$ cat config.mk
export PLATFORM = asap7
export DESIGN_NAME = booth_mult_seq
export DESIGN_NICKNAME = d
export VERILOG_FILES = /design/src/rtl/booth_mult_seq.sv
export SDC_FILE = /design/constraint.sdc
export NUM_CORES = 1
export LEC_CHECK = 0
export BUFFER_PORTS_ARGS = -buffer_cell BUFx2_ASAP7_75t_R
export CORE_MARGIN = 1
export CORE_UTILIZATION = 34
export CORNER = TC
export CTS_BUF_LIST = BUFx16f_ASAP7_75t_R
export DETAILED_ROUTE_END_ITERATION = 10
export GPL_TIMING_DRIVEN = 0
export HOLD_SLACK_MARGIN = 15.0
export PLACE_DENSITY_LB_ADDON = 0.25
export SLEW_MARGIN = 10
export SYNTH_ARGS = -nofsm -noshare
export SYNTH_HDL_FRONTEND = slang
export SYNTH_SLANG_ARGS = --single-unit
$ cat constraint.sdc
# times in ps, capacitances in fF
create_clock -name clk -period 410 [get_ports clk]
set_input_delay 41 -clock clk [delete_from_list [all_inputs] [get_ports clk]]
set_output_delay 41 -clock clk [all_outputs]
set_load 2 [all_outputs]
$ cat src/rtl/booth_mult_seq.sv
// -----------------------------------------------------------------------------
// booth_mult_seq
//   Sequential radix-2 Booth multiplier. The control FSM, the A/Q/M registers
//   and the add/subtract step all live in this one N-bit core. An operation is
//   started with a start/done handshake and produces a 2N-bit two's-complement
//   product.
//
// Parameters
//   N             operand width in bits (N >= 2); the product is 2N bits
//
// Ports
//   clk           clock, rising edge
//   reset         asynchronous, active-high reset
//   start         request, only looked at while idle
//   uns           (only with BOOTH_UNSIGNED_EN) treat operands as unsigned
//   multiplicand  M operand, N bits
//   multiplier    Q operand, N bits
//   busy          high while iterating
//   done          one-cycle pulse when the product has just been updated
//   product       registered 2N-bit result, held until the next completion
//
// Optional feature macro: BOOTH_UNSIGNED_EN adds the 'uns' input and an
// unsigned mode that runs one extra iteration on zero-extended operands.
// -----------------------------------------------------------------------------
module booth_mult_seq #(
   parameter int N = 4
) (
   input  logic           clk,
   input  logic           reset,
   input  logic           start,
`ifdef BOOTH_UNSIGNED_EN
   input  logic           uns,
`endif
   input  logic [N-1:0]   multiplicand,
   input  logic [N-1:0]   multiplier,
   output logic           busy,
   output logic           done,
   output logic [2*N-1:0] product
);

   localparam int CW = $clog2(N + 2);
`ifdef BOOTH_UNSIGNED_EN
   localparam int QW = N + 1;
`else
   localparam int QW = N;
`endif

   typedef enum logic [1:0] {
      IDLE,
      RUN,
      DONE
   } state_t;

   state_t           state;
   state_t           state_next;

   logic [N:0]       a;
   logic [N:0]       m;
   logic [QW-1:0]    q;
   logic             q_1;
   logic [CW-1:0]    cnt;
`ifdef BOOTH_UNSIGNED_EN
   logic             uns_r;
`endif

   logic [N:0]       a_sum;
   logic [N:0]       a_next;
   logic [QW-1:0]    q_next;
   logic [2*N-1:0]   result;

   // State register. Reset is asynchronous and forces the FSM back to IDLE
   // from anywhere, which also abandons any operation in flight.
   always_ff @(posedge clk or posedge reset) begin
      if (reset) begin
         state <= IDLE;
      end else begin
         state <= state_next;
      end
   end

   // Next-state logic and the status outputs. RUN ends on the iteration
   // where the counter is at 1, so exactly cnt-load iterations are done.
   // DONE always lasts a single cycle, which gives the one-cycle done pulse.
   always_comb begin
      state_next = state;
      busy       = 1'b0;
      done       = 1'b0;
      case (state)
         IDLE: begin
            if (start) begin
               state_next = RUN;
            end
         end
         RUN: begin
            busy = 1'b1;
            if (cnt == CW'(1)) begin
               state_next = DONE;
            end
         end
         DONE: begin
            done       = 1'b1;
            state_next = IDLE;
         end
         default: begin
            state_next = IDLE;
         end
      endcase
   end

   // One Booth iteration. The pair {Q0,Q_1} selects subtract, add or keep
   // for the accumulator, then {A,Q,Q_1} is shifted right arithmetically.
   // A is one bit wider than the operands so that subtracting the most
   // negative multiplicand cannot overflow. In the unsigned build Q has a
   // spare top bit; signed operations skip it so their shift path and the
   // product bit positions are identical to the signed-only build.
   always_comb begin
      a_sum = a;
      case ({q[0], q_1})
         2'b10:   a_sum = a - m;
         2'b01:   a_sum = a + m;
         default: a_sum = a;
      endcase
      a_next = {a_sum[N], a_sum[N:1]};
`ifdef BOOTH_UNSIGNED_EN
      if (uns_r) begin
         q_next = {a_sum[0], q[QW-1:1]};
         result = {a_next[N-2:0], q_next};
      end else begin
         q_next = {1'b0, a_sum[0], q[N-1:1]};
         result = {a_next[N-1:0], q_next[N-1:0]};
      end
`else
      q_next = {a_sum[0], q[N-1:1]};
      result = {a_next[N-1:0], q_next};
`endif
   end

   // Datapath registers. Operands are captured only on the edge that leaves
   // IDLE, so later operand changes have no effect. The product register is
   // written only on the last RUN iteration (the RUN->DONE edge) and is
   // otherwise held until the next completion or a reset.
   always_ff @(posedge clk or posedge reset) begin
      if (reset) begin
         a       <= '0;
         m       <= '0;
         q       <= '0;
         q_1     <= 1'b0;
         cnt     <= '0;
         product <= '0;
`ifdef BOOTH_UNSIGNED_EN
         uns_r   <= 1'b0;
`endif
      end else begin
         case (state)
            IDLE: begin
               if (start) begin
                  a   <= '0;
                  q_1 <= 1'b0;
`ifdef BOOTH_UNSIGNED_EN
                  uns_r <= uns;
                  if (uns) begin
                     m   <= {1'b0, multiplicand};
                     q   <= {1'b0, multiplier};
                     cnt <= CW'(N + 1);
                  end else begin
                     m   <= {multiplicand[N-1], multiplicand};
                     q   <= {multiplier[N-1], multiplier};
                     cnt <= CW'(N);
                  end
`else
                  m   <= {multiplicand[N-1], multiplicand};
                  q   <= multiplier;
                  cnt <= CW'(N);
`endif
               end
            end
            RUN: begin
               a   <= a_next;
               q   <= q_next;
               q_1 <= q[0];
               cnt <= cnt - CW'(1);
               if (cnt == CW'(1)) begin
                  product <= result;
               end
            end
            default: begin
            end
         endcase
      end
   end

endmodule

==> flow_summary_export.csv, run 1 <==
group,metric,value,unit
placed_design,dp_slack,47.6,ps
setup_path,end_kind,"register",
setup_path,crit_type,"register to register",
clock_network,clock_latency,38,ps
global_routing,first_global_vias,1353,
timing,fin_crit,361,ps
setup_path,critical_path_required,430,ps
pwr,p_clk_share,14.0,%
global_routing,grt_pass1_wl,584,um
die,num_rows,28,
synthesis,yosys-top-cells-area,"DFFASRHQNx1 47%, OA21x2 7.2%, NAND2x1 5.8%",
timing,maxSlewHeadroom,30.6,%
global_routing,grt.overflow.total,0,
timing,rsz0062_at_grt,"no",
job,maxCapViolCount,0,
placed_design,port_buffers,20,
clock_network,numCtsBuffers,3,
pwr,intPower,0.000350,W
pwr,max-vdd-ir-drop,4910,uV
clock_network,clock_path_buffers,2,
setup_path,crit_path_max_fanout,5,
synthesis,ys_seq_area_share,46.6,%
detailed_routing,highest_layer,"M5",
clock_network,clock_sinks,26,
die,io_pins,21,
synthesis,synth_cell_type_count,32,
synthesis,synth_area_per_cell,0.149,sq um
finish,num_antenna_cells,0,
detailed_routing,m3_length,163,um
pwr,combPwrFrac,56.9,%
clock_network,clockRootBuffer,"BUFx16f",
timing,worst_pin_slew,222,ps
synthesis,async_flop_share,100,%
detailed_routing,wl_per_cell,1.38,um
die,fp.dieH,9.89,um
pwr,pwr-share-seq,29.1,%
detailed_routing,vias,1355,
timing,finClkSkew,1.86,ps
clock_network,clk_pin_slew,13,ps
placed_design,dp_hpwl,259,um
pwr,power.leakage,17.2,nW
die,start_util,35.8,%
run_status,status,"completed",
timing,hold_viol,0,
setup_path,cp-start-kind,"register",
clock_network,cts_tree,"built",
timing,finalCritPeriodShare,88.1,%
detailed_routing,drt_iter0_drc,31,
synthesis,synth_seq_cells,26,
timing,setup_viol,0,
synthesis,synth_top_cell_area_share,46.6,%
detailed_routing,routed_wl,342,um
worst_hold_path,hold_path.class,"primary input to register",
synthesis,netlist_area,21.2,sq um
timing,setup_ws,48.8,ps
synthesis,yosysMostFrequentCell,"DFFASRHQNx1",
finish,area_growth,24.7,%
die,die_width,9.89,um
pwr,powerDensity,21800,nW/um^2
finish,fin_nets,205,
synthesis,syn_inst,142,
placed_design,place_congestion,0.493,
timing,tns,0,ps
detailed_routing,drcViolationCount,0,
synthesis,yosys_warnings,1,
clock_network,cts_resized,0,
pwr,netSwitchingPower,0.000224,W
clock_network,post-cts-setup-buffer-count,0,
die,dieArea,97.8,sq um
detailed_routing,viasPerCell,5.49,
detailed_routing,drtAntennaViolNets,0,
timing,fmax,2.77,GHz
clock_network,h-tree-depth,1,
die,core_region_area,59.2,sq um
synthesis,synth_ff_type,"DFFASRHQNx1",
global_routing,grt_usage,4.59,%
detailed_routing,dr.pass1.iters,2,
detailed_routing,m2_length,143,um
setup_path,arrival,381,ps
global_routing,grt_max_degree,27,
pwr,switching_share,38.9,%
finish,drive_above_1_share,30.4,%
timing,slew_violations,0,
detailed_routing,wl_m4,20,um
clock_network,hold_buffers,0,
synthesis,synth_largest_area_cell,"DFFASRHQNx1",
synthesis,netlist_top_cells_count,"26 x DFFASRHQNx1, 23 x INVx1, 15 x OA21x2, 14 x NAND2x1, 9 x AO21x1",
[sequential cells by signal (all words and copies together) (netlist names)]
register  flops
q             4
m             4
q_1           1
a             4
state         2
cnt           3
product       8
[per-stage QoR]
step / util [%] / instance area [sq um] / cells / hold WS, ps / power (W)
5_1_grt: 44.6 / 26.4 / 247 / 25.3 / 0.000599
4_1_cts: 44.6 / 26.4 / 247 / 26.4 / 0.000579
3_3_place_gp: 42.8 / 25.4 / 243 / 57.5 / 0.000495
6_report: 44.6 / 26.4 / 247 / 26.6 / 0.000574
3_5_place_dp: 42.8 / 25.4 / 243 / 57.4 / 0.000498
2_1_floorplan: - / 22.3 / 167 / 51.7 / 0.000455
[power groups by stage]
stage / Sequential [W] / Combinational [W] / Clock [W]
global placement: 0.000169 / 0.000326 / 0
CTS: 0.000168 / 0.000330 / 0.0000813
global route: 0.000170 / 0.000345 / 0.0000837
detailed placement: 0.000169 / 0.000329 / 0
finish: 0.000167 / 0.000326 / 0.0000806
floorplan: 0.000165 / 0.000290 / 0
[worst paths after layout]
path	start	to	slack [ps]	cells past startpoint
min in group asynchronous	reset	product[2]$_DFFE_PP0P_	57	2
max reg2reg	q_1$_DFFE_PP0P_	product[5]$_DFFE_PP0P_	49	10
min	multiplicand[0]	m[0]$_DFFE_PP0P_	27	2
max in group asynchronous	reset	m[3]$_DFFE_PP0P_	314	2
max	q_1$_DFFE_PP0P_	product[5]$_DFFE_PP0P_	49	10
min reg2reg	product[7]$_DFFE_PP0P_	product[7]$_DFFE_PP0P_	57	1
[kinds of logic after synthesis]
family                   Yosys count  share of synthesized area, %
AO/OA/AOI/OAI                     39                          20.1
XOR/XNOR                           9                          7.02
adder cells (fa/ha/maj)            3                          2.55
buffers and inverters             29                          8.33
flip-flops                        26                          46.6
other                              1                         0.207
AND/OR/NAND/NOR                   35                          15.2
[worst max-delay path: stages, from the launching register on]
cell and delay (ps):
DFFASRHQNx1 78, INVx1 27, AO21x1 23, XOR2x2 30, FAx1 33, INVx1 20, FAx1 52, NAND2x1 20
OA21x2 25, AND2x2 20, AO21x1 15
[final cells by class]
class                   instances  area (sq um)
multi-input cells              86          9.51
inverters                      25          1.20
plain buffers                   4         0.569
clock buffers                   3         0.962
well taps                      56          1.63
flip-flops and latches         26          9.86
clock inverters                 1        0.0729
repair buffers                 20          1.46
fillers                       322          32.8
tie cells                      26          1.14
[cells in the final DEF (no fill, tap or decap), drive strengths merged, types with 2 or more instances in the layout]
cell type  synthesis  routed
BUF                4      27
DFFASRHQN         26      26
TIEHI              1      26
INV               25      26
OA21              15      15
NAND2             15      15
AO21               9       9
NOR2               7       7
AND3               6       6
XNOR2              5       5
XOR2               4       4
AO32               3       3
AND2               3       3
AOI22              3       3
OA211              2       2
AOI21              2       2
AND4               2       2
OAI22              2       2
FA                 2       2
[routing by layer]
| metal | vias up | global-route usage, % |
|---|---|---|
| M2 | 780 | 10.2 |
| M5 | 0 | 1.59 |
| M6 | 0 | 0 |
| M4 | 16 | 1.82 |
| M1 | 527 | - |
| M3 | 32 | 8.92 |
| M7 | - | 0 |
Note: power is estimated with default switching activity, not from simulation.
==> inputs of run 2 (changes only) <==
--- a/config.mk
+++ b/config.mk
@@ -7,7 +7,7 @@
 export LEC_CHECK = 0
 export BUFFER_PORTS_ARGS = -buffer_cell BUFx2_ASAP7_75t_R
 export CORE_MARGIN = 1
-export CORE_UTILIZATION = 34
+export CORE_UTILIZATION = 50
 export CORNER = TC
 export CTS_BUF_LIST = BUFx16f_ASAP7_75t_R
 export DETAILED_ROUTE_END_ITERATION = 10
==> run 2 against run 1 <==
Die area decreased by 26%. Design area decreased by 1.4%. Clock power decreased by 5.7%. Via count about the same. Highest routed layer unchanged. Critical path depth unchanged. Clock skew decreased by 0.29 ps. Register-to-register slack got worse by 4 ps. Cell count decreased by 4.5%.
==> flow_summary_export.csv, run 2 (synthesis results as in run 1) <==
group,metric,value,unit
run_status,status,"completed",
timing,fmax,2.74,GHz
timing,setup_viol,0,
die,dieArea,72.4,sq um
clock_network,clockRootBuffer,"BUFx16f",
detailed_routing,drcViolationCount,0,
clock_network,clk_pin_slew,11,ps
finish,num_antenna_cells,0,
setup_path,arrival,384,ps
setup_path,crit_type,"register to register",
detailed_routing,routed_wl,350,um
setup_path,end_kind,"register",
timing,maxSlewHeadroom,31.5,%
setup_path,path_delay_family,"adder cells",
finish,area_growth,22.9,%
finish,layout_common_cells,"26 x DFFASRHQNx1, 26 x TIEHIx1, 23 x INVx1, 21 x BUFx2, 15 x OA21x2",
timing,slew_violations,0,
finish,fin_nets,205,
detailed_routing,m2_length,119,um
job,maxCapViolCount,0,
detailed_routing,wl_m4,32,um
clock_network,clock_sinks,26,
setup_path,critPathBufInv,2,
placed_design,dp_slack,45.8,ps
finish,largest_reg_flops,8,
pwr,max-vdd-ir-drop,7050,uV
placed_design,port_buffers,20,
detailed_routing,drt_iter0_drc,14,
timing,hold_viol,0,
detailed_routing,wl_per_cell,1.48,um
die,start_util,52.6,%
placed_design,dp_hpwl,269,um
finish,drive_above_1_share,30.0,%
clock_network,numCtsBuffers,3,
clock_network,clock_latency,37,ps
placed_design,place_congestion,0.492,
global_routing,grt_pass1_wl,593,um
clock_network,h-tree-depth,1,
detailed_routing,dr.pass1.iters,4,
die,fp.dieH,8.51,um
finish,fin_util,64.7,%
global_routing,first_global_vias,1356,
setup_path,cp-start-kind,"register",
die,core_region_area,40.2,sq um
die,io_pins,21,
detailed_routing,viasPerCell,5.75,
global_routing,grt_usage,6.79,%
clock_network,post-cts-setup-buffer-count,0,
timing,finalCritPeriodShare,89.1,%
die,num_rows,23,
pwr,power.leakage,17.1,nW
clock_network,clock_path_buffers,2,
clock_network,cts_tree,"built",
clock_network,hold_buffers,0,
die,die_width,8.51,um
pwr,p_total,0.000574,W
setup_path,critical_path_required,429,ps
setup_path,slowest_delay,78,ps
global_routing,grt.overflow.total,0,
pwr,powerDensity,22100,nW/um^2
clock_network,cts_resized,0,
timing,tns,0,ps
timing,rsz0062_at_grt,"no",
timing,finClkSkew,1.57,ps
timing,worst_pin_slew,219,ps
setup_path,crit_chain,"INVx1, AO21x1, XOR2x2, FAx1, INVx1, FAx1, NAND2x1, OA21x2, AND2x2, AO21x1",
detailed_routing,m3_length,184,um
worst_hold_path,hold_path.class,"primary input to register",
finish,regMostFlops,"product",
detailed_routing,drtAntennaViolNets,0,
timing,setup_ws,44.7,ps
global_routing,grt_max_degree,27,
setup_path,cpMaxStageDelayCell,"DFFASRHQNx1",
timing,fin_crit,365,ps
detailed_routing,vias,1356,
setup_path,crit_path_max_fanout,5,
[run 2: cell count changes in the layout (fill, tap and decap cells not counted), sizes merged]
cell | before | now
INV | 26 | 25
[run 2: through the flow]
| step | hold WS [ps] | std cells | area, sq um |
|---|---|---|---|
| 4_1_cts | 27.7 | 236 | 26.0 |
| 2_1_floorplan | 51.7 | 167 | 22.3 |
| 3_3_place_gp | 57.4 | 233 | 25.1 |
| 5_1_grt | 27.3 | 236 | 26.0 |
| 3_5_place_dp | 57.8 | 233 | 25.1 |
| 6_report | 28.0 | 236 | 26.0 |
[run 2: layout make-up]
cell class              instances  area, sq um
tie cells                      26         1.14
clock buffers                   3        0.962
inverters                      25         1.20
well taps                      46         1.34
plain buffers                   4        0.569
fillers                       208         14.2
repair buffers                 20         1.46
flip-flops and latches         26         9.86
multi-input cells              86         9.51
[run 2: final timing paths]
path / start / end / slack, ps / cells past startpoint
max in group asynchronous: reset / a[2]$_DFFE_PP0P_ / 315 / 2
min: multiplicand[3] / m[3]$_DFFE_PP0P_ / 28 / 2
min reg2reg: product[7]$_DFFE_PP0P_ / product[7]$_DFFE_PP0P_ / 57 / 1
max reg2reg: q_1$_DFFE_PP0P_ / product[5]$_DFFE_PP0P_ / 45 / 10
min in group asynchronous: reset / state[1]$_DFFE_PP0P_ / 60 / 2
max: q_1$_DFFE_PP0P_ / product[5]$_DFFE_PP0P_ / 45 / 10
[run 2: power breakdown]
group | total [W] | internal [W] | switching, W | leakage, nW
Clock | 0.0000760 | 0.0000508 | 0.0000253 | 1.53
Sequential | 0.000168 | 0.000133 | 0.0000346 | 4.66
Combinational | 0.000330 | 0.000166 | 0.000165 | 10.9
[run 2: per-layer routing]
metal  share of wire (%)  vias to the layer above  global-route usage [%]
M5                   4.0                        0                    2.81
M7                     0                        -                       0
M4                   9.1                       15                    2.26
M3                    53                       66                    14.2
M2                    34                      748                    13.9
M6                     0                        0                       0
M1                     -                      527                       -
[run 2: worst reg2reg max path, stage by stage (launching register included)]
cell and delay [ps]:
DFFASRHQNx1 78, INVx1 29, AO21x1 24, XOR2x2 30
FAx1 34, INVx1 21, FAx1 54, NAND2x1 19
OA21x2 25, AND2x2 20, AO21x1 15
